**config.mk**
```make
export PLATFORM = ihp-sg13g2
export DESIGN_NAME = attn_operand_tx
export DESIGN_NICKNAME = d
export VERILOG_FILES = /design/src/rtl/attn_pkg.sv /design/src/rtl/attn_operand_mem.sv /design/src/rtl/attn_operand_tx.sv
export SDC_FILE = /design/constraint.sdc
export NUM_CORES = 1
export LEC_CHECK = 0
export ABC_AREA = 0
export ABC_CLOCK_PERIOD_IN_PS = 3050
export BUFFER_PORTS_ARGS = -buffer_cell sg13g2_buf_2
export CORE_MARGIN = 20
export CORE_UTILIZATION = 60
export CTS_CLUSTER_DIAMETER = 100
export DETAILED_ROUTE_END_ITERATION = 7
export PLACE_DENSITY = 0.77
export SYNTH_ARGS = -nofsm -noshare
export SYNTH_HDL_FRONTEND = slang
export SYNTH_SLANG_ARGS = --single-unit
```
**constraint.sdc**
```tcl
create_clock -name clk -period 3.05 [get_ports clk]
set_input_delay 0.305 -clock clk [delete_from_list [all_inputs] [get_ports clk]]
set_output_delay 0.305 -clock clk [all_outputs]
set_load 0.01 [all_outputs]
```
**src/rtl/attn_pkg.sv**
```systemverilog
// Shared types and constants for the attention operand transmitter.
// The default sizes here set the host address map (q first, then key rows).
package attn_pkg;

  localparam int ATTN_N_FEAT = 4;
  localparam int ATTN_N_ROWS = 4;
  localparam int K_BASE      = ATTN_N_FEAT;

  typedef enum logic [1:0] {
    IDLE = 2'd0,
    SEND = 2'd1,
    DONE = 2'd2
  } tx_state_t;

  // Flat buffer index for a stream position: q[feat] or k[row][feat].
  function automatic int operand_index(input logic phase, input int feat,
                                       input int row, input int n_feat);
    return phase ? (n_feat + row * n_feat + feat) : feat;
  endfunction

endpackage

```
**src/rtl/attn_operand_mem.sv**
```systemverilog
// Operand buffer: one query vector plus N_ROWS key rows, host-writable,
// synchronously cleared, read combinationally by stream position.
module attn_operand_mem
  import attn_pkg::*;
#(
  parameter int N_FEAT = ATTN_N_FEAT,
  parameter int N_ROWS = ATTN_N_ROWS,
  parameter int AW     = $clog2(N_FEAT * (N_ROWS + 1))
) (
  input  logic                      clk,
  input  logic                      rst,
  input  logic                      wr_en,
  input  logic [AW-1:0]             wr_addr,
  input  logic [7:0]                wr_data,
  input  logic                      rd_phase,
  input  logic [$clog2(N_FEAT)-1:0] rd_feat,
  input  logic [$clog2(N_ROWS)-1:0] rd_row,
  output logic [7:0]                rd_data
);

  localparam int DEPTH = N_FEAT * (N_ROWS + 1);

  logic [7:0]    mem_q [DEPTH];
  logic [7:0]    mem_d [DEPTH];
  logic          wr_hit;
  logic [AW-1:0] rd_idx;

  // Addresses past the last key entry are legal encodings but map to nothing.
  always_comb begin
    wr_hit = wr_en && (int'(wr_addr) < DEPTH);
    mem_d  = mem_q;
    if (wr_hit) begin
      mem_d[wr_addr] = wr_data;
    end
  end

  always_ff @(posedge clk) begin
    if (rst) begin
      for (int i = 0; i < DEPTH; i++) begin
        mem_q[i] <= '0;
      end
    end else begin
      mem_q <= mem_d;
    end
  end

  always_comb begin
    rd_idx = AW'(operand_index(rd_phase, int'(rd_feat), int'(rd_row), N_FEAT));
  end

  assign rd_data = mem_q[rd_idx];

endmodule

```
**src/rtl/attn_operand_tx.sv**
```systemverilog
// Streams q/k interleaved operand beats to the attention engine over a
// valid/ready link; the host loads the buffer only while idle.
module attn_operand_tx
  import attn_pkg::*;
#(
  parameter int N_FEAT = ATTN_N_FEAT,
  parameter int N_ROWS = ATTN_N_ROWS,
  parameter int AW     = $clog2(N_FEAT * (N_ROWS + 1))
) (
  input  logic          clk,
  input  logic          rst,
  input  logic          wr_en,
  input  logic [AW-1:0] wr_addr,
  input  logic [7:0]    wr_data,
  input  logic          start,
  output logic          busy,
  output logic          done,
  output logic [7:0]    tx_data,
  output logic          tx_vld,
  input  logic          tx_rdy
);

  localparam int FW = $clog2(N_FEAT);
  localparam int RW = $clog2(N_ROWS);
  localparam logic [FW-1:0] FEAT_LAST = FW'(N_FEAT - 1);
  localparam logic [RW-1:0] ROW_LAST  = RW'(N_ROWS - 1);

  tx_state_t     state_q, state_d;
  logic          phase_q, phase_d;
  logic [FW-1:0] feat_q, feat_d;
  logic [RW-1:0] row_q, row_d;
  logic          fire;
  logic          last_beat;
  logic          buf_wr_en;

  always_ff @(posedge clk) begin
    if (rst) begin
      state_q <= IDLE;
      phase_q <= 1'b0;
      feat_q  <= '0;
      row_q   <= '0;
    end else begin
      state_q <= state_d;
      phase_q <= phase_d;
      feat_q  <= feat_d;
      row_q   <= row_d;
    end
  end

  // Counters form one odometer: phase is the fastest digit, then feat, then row.
  always_comb begin
    state_d   = state_q;
    phase_d   = phase_q;
    feat_d    = feat_q;
    row_d     = row_q;
    fire      = (state_q == SEND) && tx_rdy;
    last_beat = fire && phase_q && (feat_q == FEAT_LAST) && (row_q == ROW_LAST);

    case (state_q)
      IDLE: begin
        if (start) begin
          state_d = SEND;
          phase_d = 1'b0;
          feat_d  = '0;
          row_d   = '0;
        end
      end
      SEND: begin
        if (fire) begin
          phase_d = ~phase_q;
          if (phase_q) begin
            feat_d = feat_q + 1'b1;
            if (feat_q == FEAT_LAST) begin
              row_d = row_q + 1'b1;
            end
          end
        end
        if (last_beat) begin
          state_d = DONE;
        end
      end
      DONE: begin
        state_d = IDLE;
      end
      default: begin
        state_d = IDLE;
      end
    endcase
  end

  // Valid is purely a state decode so it never depends on tx_rdy.
  assign busy      = (state_q == SEND);
  assign tx_vld    = (state_q == SEND);
  assign done      = (state_q == DONE);
  assign buf_wr_en = wr_en && (state_q == IDLE);

  attn_operand_mem #(
    .N_FEAT (N_FEAT),
    .N_ROWS (N_ROWS),
    .AW     (AW)
  ) u_mem (
    .clk      (clk),
    .rst      (rst),
    .wr_en    (buf_wr_en),
    .wr_addr  (wr_addr),
    .wr_data  (wr_data),
    .rd_phase (phase_q),
    .rd_feat  (feat_q),
    .rd_row   (row_q),
    .rd_data  (tx_data)
  );

endmodule

```
### Yosys cells after proc, flatten, opt, wreduce, memory -nomap -nowiden

Index checks and enable logic that the tools add are counted.

* add/sub/neg operators: 4
* muxes and demuxes: 21
* $lt $le $gt $ge: 4
* reductions and logical operators: 13
* bitwise operators: 3
* equal/unequal tests: 9

Operators by type and width (number)
* bitwise mux 160 bit: 1
* binary-select mux 8 bit (select 5 bit): 1
* demux 8 bit (select 5 bit): 1
* two-way mux 8 bit: 3
* two-way mux 2 bit: 8
* >= comparator 6 bit (second input constant): 2
* inverter 5 -> 6 bit: 2
* case mux 2 bit (2 select lines): 3
* != test 2 x 1 -> 1 bit (second input constant): 4
* logical AND 1 bit: 7
* equality test 2 bit (second input constant): 3
* < comparator 6 x 1 -> 1 bit (second input constant): 1
* adder 3 x 4 -> 5 bit (first input constant): 1
* adder 5 x 3 -> 5 bit: 1
* < comparator 5 bit (second input constant): 1
* two-way mux 5 bit: 1
* AND reduction 5 bit: 1
* adder 2 x 1 -> 2 bit (second input constant): 2
* AND reduction 4 bit: 1
* AND reduction 3 bit: 1
* equality test 2 x 1 -> 1 bit (second input constant): 1
* zero test 2 bit: 1
* two-way mux 1 bit: 2
* != test 2 bit (second input constant): 1
* other kinds (4): 4

* register bits: 167
* word-level logic and storage cells: 78
* output and inout bits: 11

### Longest topological paths before layout

Gate-level depths: netlist of run 1.

* word-level depth: 7
* gate-level depth with buffers: 8
* depth with buffers taken out: 5

### By module

Synthesis of run 1 repeated with hierarchy kept, for this count alone.

* cell total of the unflattened synthesis: 1047
* area total of the unflattened synthesis: 16396.4 µm²

Modules (own cells, without submodules)
* attn_operand_mem: cells each 1003, area an instance 15690.6 µm², instances 1, seq. area each 7838.2 µm²
* attn_operand_tx: cells each 44, area an instance 705.8 µm², instances 1, seq. area each 342.9 µm²

### Worst setup path after synthesis of run 1

OpenSTA, ideal clock, no wires.

* kind: reg2out
* start: register feat_q[0]
* end: output tx_data[4]
* data required time: 2745 ps
* buffers on the path: 3
* stages on the path, launching flop included: 7
* path slack: 1632 ps
* data arrival time: 1113 ps
* path through: dfrbpq_1 buf_2 buf_2 buf_2 mux4_1 nand3_1 nand3_1

* word-level cells in the longest chain between the ends: 6

Ends and longest elaborated chain
* from (decl): RTL line attn_operand_tx.sv:30 `logic [FW-1:0] feat_q, feat_d;`
* from (signal assigned): RTL line attn_operand_tx.sv:45 `feat_q <= feat_d;`
* adder 5 x 3 -> 5 bit: RTL line attn_pkg.sv:18 `return phase ? (n_feat + row * n_feat + feat) : feat;`
* two-way mux 5 bit (*): RTL line attn_pkg.sv:18
* inverter 5 -> 6 bit (not written as such) (*): RTL line attn_operand_mem.sv:51 `assign rd_data = mem_q[rd_idx];`
* binary-select mux 8 bit (select 5 bit) (*): RTL line attn_operand_mem.sv:51
* two-way mux 8 bit (not written as such) (*) (2 in a row): RTL line attn_operand_mem.sv:51
* to (decl): RTL line attn_operand_tx.sv:18 `output logic [7:0] tx_data,`

Every way passes the cells marked *; elsewhere a longest branch is shown, timed or not. The select of a mux whose other input is x is not followed.

### Worst setup path in the final report of run 1

* start: register feat_q[0]
* end: output tx_data[7]

Same word-level chain as after synthesis.

==> results of run 1 <==
metrics by stage:
| stage | util [%] | setup slack (ps) |
|---|---|---|
| floorplan | - | 1632 |
| global placement | 66.86 | 1192 |
| detailed placement | 66.86 | 1151 |
| CTS | 72.85 | 767.3 |
| global route | 72.85 | 636.3 |
| finish | 72.85 | 803.1 |
power groups by stage:
stage,Sequential [uW],Clock (uW),Combinational [uW]
6_report,2990,2290,212
3_5_place_dp,3020,0,206
4_1_cts,2990,2300,206
2_1_floorplan,3010,0,150
3_3_place_gp,3020,0,204
5_1_grt,2990,2390,231
per-layer routing:
layer	track usage [%]	routed length (um)	share of wire, %
Metal5	0	75	0.23
Metal4	0.1712	1474	4.5
Metal3	16.99	14770	45
Metal2	26.64	16700	51
logic make-up (layout without fill, tap and decap cells):
family / Yosys count / count (layout) / synth area share [%]
flip-flops: 167 / 167 / 51.51
AO/OA/AOI/OAI: 237 / 237 / 13.74
buffers and inverters: 99 / 175 / 4.856
AND/OR/NAND/NOR: 405 / 405 / 20.47
other: 1 / 167 / 0.04570
multiplexers: 49 / 49 / 9.368
registers in the layout, summed over array words and instances, names as in the netlist:
signal,count
state_q,2
phase_q,1
row_q,2
u_mem.mem_q,160
feat_q,2
final cells by class:
class                   count  area, um2  share of cell area [%]
inverters                   6      32.66                  0.1740
repair buffers            113      874.5                   4.661
clock inverters             7      38.10                  0.2031
multi-input cells         691       6922                   36.89
clock buffers              49       1504                   8.016
flip-flops and latches    167       8181                   43.60
tie cells                 167       1212                   6.459
worst max-delay path, stage by stage (launching register included):
cell and delay [ps]:
dfrbpq_1 310, buf_2 210, buf_1 350, mux4_1 260, or2_1 80, nand4_1 120
a21oi_1 130, buf_2 110
cell usage in the layout (no fill, tap or decap), drive strengths merged, types with 19 or more instances in the layout:
master / count
nand2: 271
nand2b: 24
o21ai: 63
dfrbpq: 167
nand3: 23
tiehi: 167
nor2: 33
mux2: 19
mux4: 30
buf: 162
a21oi: 166
how the worst max path moves through the flow:
stage / endpoint / slack [ps] / cells past startpoint
6_report: tx_data[7] / 800 / 7
5_1_grt: tx_data[7] / 640 / 7
4_1_cts: tx_data[7] / 770 / 7
3_5_place_dp: tx_data[7] / 1150 / 7
3_3_place_gp: tx_data[2] / 1190 / 7
2_1_floorplan: tx_data[4] / 1630 / 6
==> metrics.cfg, run 1 <==
[outcome]
status = finished with violations
violations = max-fanout violations

[die]
die_w_um = 202.7
die_y_um = 202.7
core_mm2 = 0.02576
taps = 0
num_io_pins = 29
die_area_mm2 = 0.04109
placement_rows = 42
start_util_pct = 61.66

[run]
cap_violations = 0

[sta]
period_share_pct = 73.67
drv_fanout = 1
max_freq_ghz = 0.4451
rsz0062_at_grt = no
setup_viol = 0
hold_viol = 0
maxSlewViolCount = 0
fin_setup_tns_ps = 0
slew_headroom_pct = 76.13
whs_ps = 125.8
finalCriticalPeriod_ps = 2247
finalClockSkew_ps = 6.843
worstMarginPinSlew_ps = 598.4

[detailed_routing]
ant_nets = 0
drc = 0
via_count = 7469
viasPerCell = 6.224
dr.first_iter.drc_count = 413
wire_per_inst_um = 27.52
dr.pass1.iters = 4
drt-total-wl_um = 33020

[power_and_ir_drop]
seq_power_share_pct = 54.5
power.density_mw_per_mm2 = 292.7
power_leakage_uw = 0.5401
p_sw_share_pct = 15.87
clock_power_share_pct = 41.7
cell_internal_pwr_uw = 4620
peakVddDrop_mv = 6.013
power_uw = 5492
combPwrFrac_pct = 3.9
p_sw_uw = 871.3

[critical_path]
cp-end-kind = output pin
path_class = flip-flop to output pin
cp_data_required_time_ps = 2740
r2r-end = u_mem.mem_q[73]
rr_worst_depth = 6
worst_setup_path_start_kind = flip-flop
cp_max_fo = 8
r2r-start = state_q[1]
critPathArrivalTime_ps = 1940
r2r_setup_slack_ps = 1270
critical_path.startpoint = feat_q[0]

[global_routing]
antenna_found_initial = 0
grt_overflow = 0
grt_pass1_vias = 7387
grt_max_degree = 17
grt_usage_pct = 10.69
grt_pass1_wl_um = 50930

[placed_design]
io_buffers = 28
place_congestion = 0.5151
dp_hpwl_um = 24910
place_area_mm2 = 0.01722
dp_cells = 1144

[layout]
fill_cells = 1135
area_growth_pct = 18.15
nets = 1213
diodes = 0
stdcell_count = 1200
drive_above_1_share_pct = 8.083
design_area_mm2 = 0.01876

[synthesis]
synth-main-ff-cell = dfrbpq_1
synth_area_leader_cell = dfrbpq_1
synth_top_area_share_pct = 51.51
syn-instance-count = 958
syn_area_mm2 = 0.01588
yosys-top-cells-count = nand2_1, dfrbpq_1, a21oi_1, buf_1, o21ai_1
ys_ff_latch = 167
postSynthAreaPerCell_um2 = 16.58
synth_cell_types = 28
yosysMostFrequentCell = nand2_1
yosys_warnings = 1
synth_seq_area_share_pct = 51.51
synth.area.top_cells = dfrbpq_1, nand2_1, a21oi_1

[clock_tree]
cts_setup_buffers = 0
clock_latency_ps = 370
cts-root-buf = buf_8
hold_buffers = 0
cts.clk_slew.worst_paths_ps = 30
clock_sinks = 167
cts_tree = built
cts_resized = 0
htreeDepth = 5
clk_path_buf_depth = 3
cts_buffers = 49

[hold_path]
min_to = u_mem.mem_q[2]
hp-class = primary input to flip-flop
hold_start = wr_data[2]
hold-path-cell-count = 3

(Power assumes the default switching activity.)
==> run 2, diff against run 1 <==
- ABC_CLOCK_PERIOD_IN_PS: 3050 -> 2100
- clock period: 3.05 -> 2.1 ns (I/O delays scaled with it)
==> metrics.cfg, run 2 (synthesis gave the netlist of run 1 again) <==
[die]
taps = 0  ; unchanged
placement_rows = 42  ; unchanged
die_y_um = 202.7  ; unchanged
num_io_pins = 29  ; unchanged
core_mm2 = 0.02576  ; unchanged
die_w_um = 202.7  ; unchanged
start_util_pct = 61.66  ; unchanged
die_area_mm2 = 0.04109  ; unchanged

[layout]
final_common_cell = nand2_1
multi_input_area_mm2 = 0.006922  ; unchanged
regArea_mm2 = 0.008181  ; unchanged
regMostFlops = u_mem.mem_q
drive_above_1_share_pct = 8.264  ; +0.18 points
design_area_mm2 = 0.01884  ; +0.42%
largest_reg_flops = 160  ; unchanged
fill_cells = 1141  ; +0.53%
area_growth_pct = 18.64
diodes = 0  ; unchanged
mostFrequentLayoutCells = nand2_1, dfrbpq_1, tiehi
nets = 1223  ; +0.82%

[critical_path]
cp_data_required_time_ps = 1890  ; -850 ps
critPathArrivalTime_ps = 1760  ; -180 ps
cp_max_fo = 8  ; unchanged
cp-end-kind = output pin
worst_setup_path_start_kind = flip-flop
critical_path.startpoint = feat_q[0]
r2r-end = u_mem.mem_q[102]
r2r_setup_slack_ps = 470  ; -800 ps
crit_end = tx_data[7]
r2r-start = state_q[1]
rr_worst_depth = 5  ; -1
path_class = flip-flop to output pin

[clock_tree]
hold_buffers = 0  ; unchanged
cts_tree = built
clock_latency_ps = 370  ; about the same
clock_sinks = 167  ; unchanged
cts-root-buf = buf_8
cts_setup_buffers = 0  ; unchanged
cts_buffers = 49  ; unchanged
cts.clk_slew.worst_paths_ps = 30  ; about the same
htreeDepth = 5  ; unchanged
clk_path_buf_depth = 3  ; unchanged
cts_resized = 0  ; unchanged

[placed_design]
place_area_mm2 = 0.01730  ; +0.45%
io_buffers = 28  ; unchanged
dp_hpwl_um = 24580  ; -1.3%
place_congestion = 0.5112  ; -0.76%

[detailed_routing]
drt-total-wl_um = 33120  ; +0.29%
dr.first_iter.drc_count = 495  ; +20%
via_count = 7490  ; +0.28%
drc = 0  ; unchanged
wire_per_inst_um = 27.37  ; -0.54%
viasPerCell = 6.190  ; -0.55%
ant_nets = 0  ; unchanged
dr.pass1.iters = 5  ; +1

[global_routing]
antenna_found_initial = 0  ; unchanged
grt_pass1_vias = 7660  ; +3.7%
grt_overflow = 0  ; unchanged
grt_max_degree = 17  ; unchanged
grt_usage_pct = 10.79  ; +0.10 points
grt_pass1_wl_um = 51540  ; +1.2%

[sta]
maxSlewViolCount = 0  ; unchanged
hold_viol = 0  ; unchanged
rsz0062_at_grt = no
fin_setup_tns_ps = 0  ; unchanged
finalCriticalPeriod_ps = 1971
period_share_pct = 93.87
slew_headroom_pct = 78.36  ; +2.2 points
worstMarginPinSlew_ps = 542.6  ; -55.83 ps
finalClockSkew_ps = 3.310  ; -3.534 ps
max_freq_ghz = 0.5073
drv_fanout = 1  ; unchanged
setup_viol = 0  ; unchanged
whs_ps = 41.24  ; -84.59 ps

[outcome]
status = finished with violations
violations = max-fanout violations

[hold_path]
hp-class = primary input to flip-flop
hold_start = wr_data[4]

[power_and_ir_drop]
power.density_mw_per_mm2 = 424.0  ; +45%
power_leakage_uw = 0.5339  ; -1.1%
power_uw = 7989  ; +45%
peakVddDrop_mv = 9.554  ; +59%

[run]
cap_violations = 0  ; unchanged

## run 2: critical path, stage by stage (launching register included)
cell      delay, ps
dfrbpq_1        250
buf_2           220
buf_1           270
mux4_1          220
or2_1            80
nand4_1         110
a21oi_1         130
buf_2           110
## run 2: stage by stage
step	util [%]	setup slack, ps	cells
6_report	73.15	128.7	1210
5_1_grt	73.15	21.36	1210
4_1_cts	73.15	123.4	1210
3_5_place_dp	67.17	524.4	1154
3_3_place_gp	67.17	552.3	1154
2_1_floorplan	-	777.1	1124
## run 2: how the worst min path moves through the flow
stage	endpoint	slack [ps]	cells after the start
6_report	u_mem.mem_q[132]	40	3
3_3_place_gp	u_mem.mem_q[108]	290	2
4_1_cts	u_mem.mem_q[132]	10	3
2_1_floorplan	u_mem.mem_q[100]	280	2
3_5_place_dp	u_mem.mem_q[108]	290	2
5_1_grt	u_mem.mem_q[140]	40	3
## run 2: report_power, final
group	total, uW	switching (uW)	internal (uW)
Clock	3330	1060	2270
Combinational	313	203	110
Sequential	4340	9.66	4330
## run 2: final cells by class
cell class	count	share of cell area, %
Inverter	6	0.1733
Sequential cell	167	43.42
Timing Repair Buffer	123	5.055
Tie cell	167	6.432
Clock inverter	7	0.2022
Clock buffer	49	7.983
Multi-Input combinational cell	691	36.74
## run 2: metal layers
layer	GRT usage, %	wire length [um]	up-vias
Metal5	0	8	-
Metal2	25.99	16190	3479
Metal3	17.48	15160	263
Metal4	0.6418	1762	2
Metal1	-	-	3746
==> run 3, diff against run 2 <==
- ABC_CLOCK_PERIOD_IN_PS: 2100 -> default
- GPL_TIMING_DRIVEN: default -> 0
- HOLD_SLACK_MARGIN: default -> 0.1
==> metrics.cfg, run 3 (synthesis gave the netlist of run 1 again) <==
[die]
core_mm2 = 0.02576  ; unchanged
die_y_um = 202.7  ; unchanged
start_util_pct = 61.66  ; unchanged
die_w_um = 202.7  ; unchanged
taps = 0  ; unchanged
die_area_mm2 = 0.04109  ; unchanged
placement_rows = 42  ; unchanged
num_io_pins = 29  ; unchanged

[global_routing]
grt_max_degree = 17  ; unchanged
antenna_found_initial = 0  ; unchanged
grt_pass1_wl_um = 60500  ; +17%
grt_overflow = 0  ; unchanged
grt_usage_pct = 13.22  ; +2.4 points
grt_pass1_vias = 7922  ; +3.4%

[sta]
maxSlewViolCount = 0  ; unchanged
finalCriticalPeriod_ps = 2054  ; +83.20 ps
period_share_pct = 97.83  ; +4.0 points
slew_headroom_pct = 85.43  ; +7.1 points
max_freq_ghz = 0.4867  ; -4.0%
setup_viol = 0  ; unchanged
finalClockSkew_ps = 8.816  ; +5.506 ps
hold_viol = 0  ; unchanged
rsz0062_at_grt = no
drv_fanout = 1  ; unchanged
worstMarginPinSlew_ps = 365.3  ; -177.3 ps

[power_and_ir_drop]
power.density_mw_per_mm2 = 414.4  ; -2.3%
seq_power_share_pct = 53.7  ; -0.7 points
cell_internal_pwr_uw = 6734  ; +0.34%
combPwrFrac_pct = 4.7  ; +0.8 points
power_leakage_uw = 0.5004  ; -6.3%
p_sw_share_pct = 16.65  ; +0.66 points
peakVddDrop_mv = 5.591  ; -41%
power_uw = 8080  ; +1.1%
clock_power_share_pct = 41.6  ; about the same
p_sw_uw = 1345  ; +5.3%

[detailed_routing]
ant_nets = 0  ; unchanged
drc = 0  ; unchanged
drt-total-wl_um = 41000  ; +24%
viasPerCell = 6.396  ; +3.3%
dr.first_iter.drc_count = 569  ; +15%
wire_per_inst_um = 32.33  ; +18%
via_count = 8110  ; +8.3%
dr.pass1.iters = 5  ; unchanged

[placed_design]
place_congestion = 0.5156  ; +0.86%
dp_hpwl_um = 31150  ; +27%
place_area_mm2 = 0.01770  ; +2.3%
io_buffers = 17  ; -39%

[layout]
final_util_pct = 75.69  ; +2.5 points
drive_above_1_share_pct = 9.227  ; +0.96 points
nets = 1281  ; +4.7%
mostFrequentLayoutCells = nand2_1, dfrbpq_1, tiehi
final_common_cell = nand2_1
fill_cells = 1128  ; -1.1%
design_area_mm2 = 0.01950  ; +3.5%
diodes = 0  ; unchanged
area_growth_pct = 22.76
largest_reg_flops = 160  ; unchanged
regMostFlops = u_mem.mem_q

[clock_tree]
clock_sinks = 167  ; unchanged
clk_path_buf_depth = 3  ; unchanged
clock_latency_ps = 370  ; about the same
htreeDepth = 5  ; unchanged
cts_buffers = 49  ; unchanged
cts-root-buf = buf_8
cts.clk_slew.worst_paths_ps = 30  ; about the same
cts_tree = built

[critical_path]
path_class = flip-flop to output pin
r2r_setup_slack_ps = 200  ; -270 ps
cp_max_fo = 8  ; unchanged
cp_data_required_time_ps = 1890  ; about the same
cp-end-kind = output pin
worst_setup_path_start_kind = flip-flop
critPathArrivalTime_ps = 1840  ; +80 ps

[outcome]
status = finished with violations
violations = max-fanout violations

[hold_path]
hp-class = primary input to flip-flop

[run]
cap_violations = 0  ; unchanged

[run 3: final timing paths]
check / start / depth (start not counted) / end
hold / removal: wr_data[1] / 3 / u_mem.mem_q[81]
hold reg to reg: u_mem.mem_q[115] / 2 / u_mem.mem_q[115]
setup reg to reg: state_q[0] / 11 / u_mem.mem_q[95]
setup / recovery: feat_q[0] / 8 / tx_data[4]
[run 3: critical path: stages, from the launching register on]
cell      delay (ps)
dfrbpq_1         170
buf_2            150
buf_4            180
buf_8            130
mux4_1           270
mux2_1           160
nand3_1          100
nand3_1          160
buf_2            130
[run 3: per-stage QoR]
stage	hold WS [ps]	instances	setup slack, ps	setup TNS (ps)
2_1_floorplan	277.4	1124	777.1	0
3_3_place_gp	285.4	1141	329.4	0
3_5_place_dp	290.7	1205	-157.8	-569.7
4_1_cts	103.1	1269	8.116	0
5_1_grt	109.3	1268	4.736	0
6_report	108.6	1268	45.52	0
[run 3: layout make-up]
cell class	instances	area [um2]	area share, %
inverter	6	32.66	0.1675
timing repair buffer	89	840.1	4.309
sequential	167	8181	41.96
buffer	92	745.7	3.825
multi-input combinational	691	6942	35.61
clock buffer	49	1504	7.715
tie	167	1212	6.217
clock inverter	7	38.10	0.1954
[run 3: what timing repair did]
action / 4_1_cts / 5_1_grt
resized for setup: 20 / 10
pin swaps: 0 / 1
setup buffers: 0 / 0
hold buffers: 8 / 0
endpoints found under the hold margin: 24 / 0
endpoints found under the setup margin: 8 / 8
[run 3: metal layers]
metal / track usage [%] / vias to the layer above / wire, um
Metal2: 31.56 / 3813 / 19270
Metal3: 21.54 / 412 / 18680
Metal1: - / 3862 / -
Metal5: 0.09255 / - / 203
Metal4: 0.8130 / 23 / 2842
[run 3: power by group through the flow]
stage	Clock [uW]	Sequential, uW	Combinational (uW)
after global routing	3490	4340	405
after CTS	3350	4340	363
final	3360	4340	381
after detailed placement	0	4380	348
after global placement	0	4380	312
after floorplan	0	4370	218
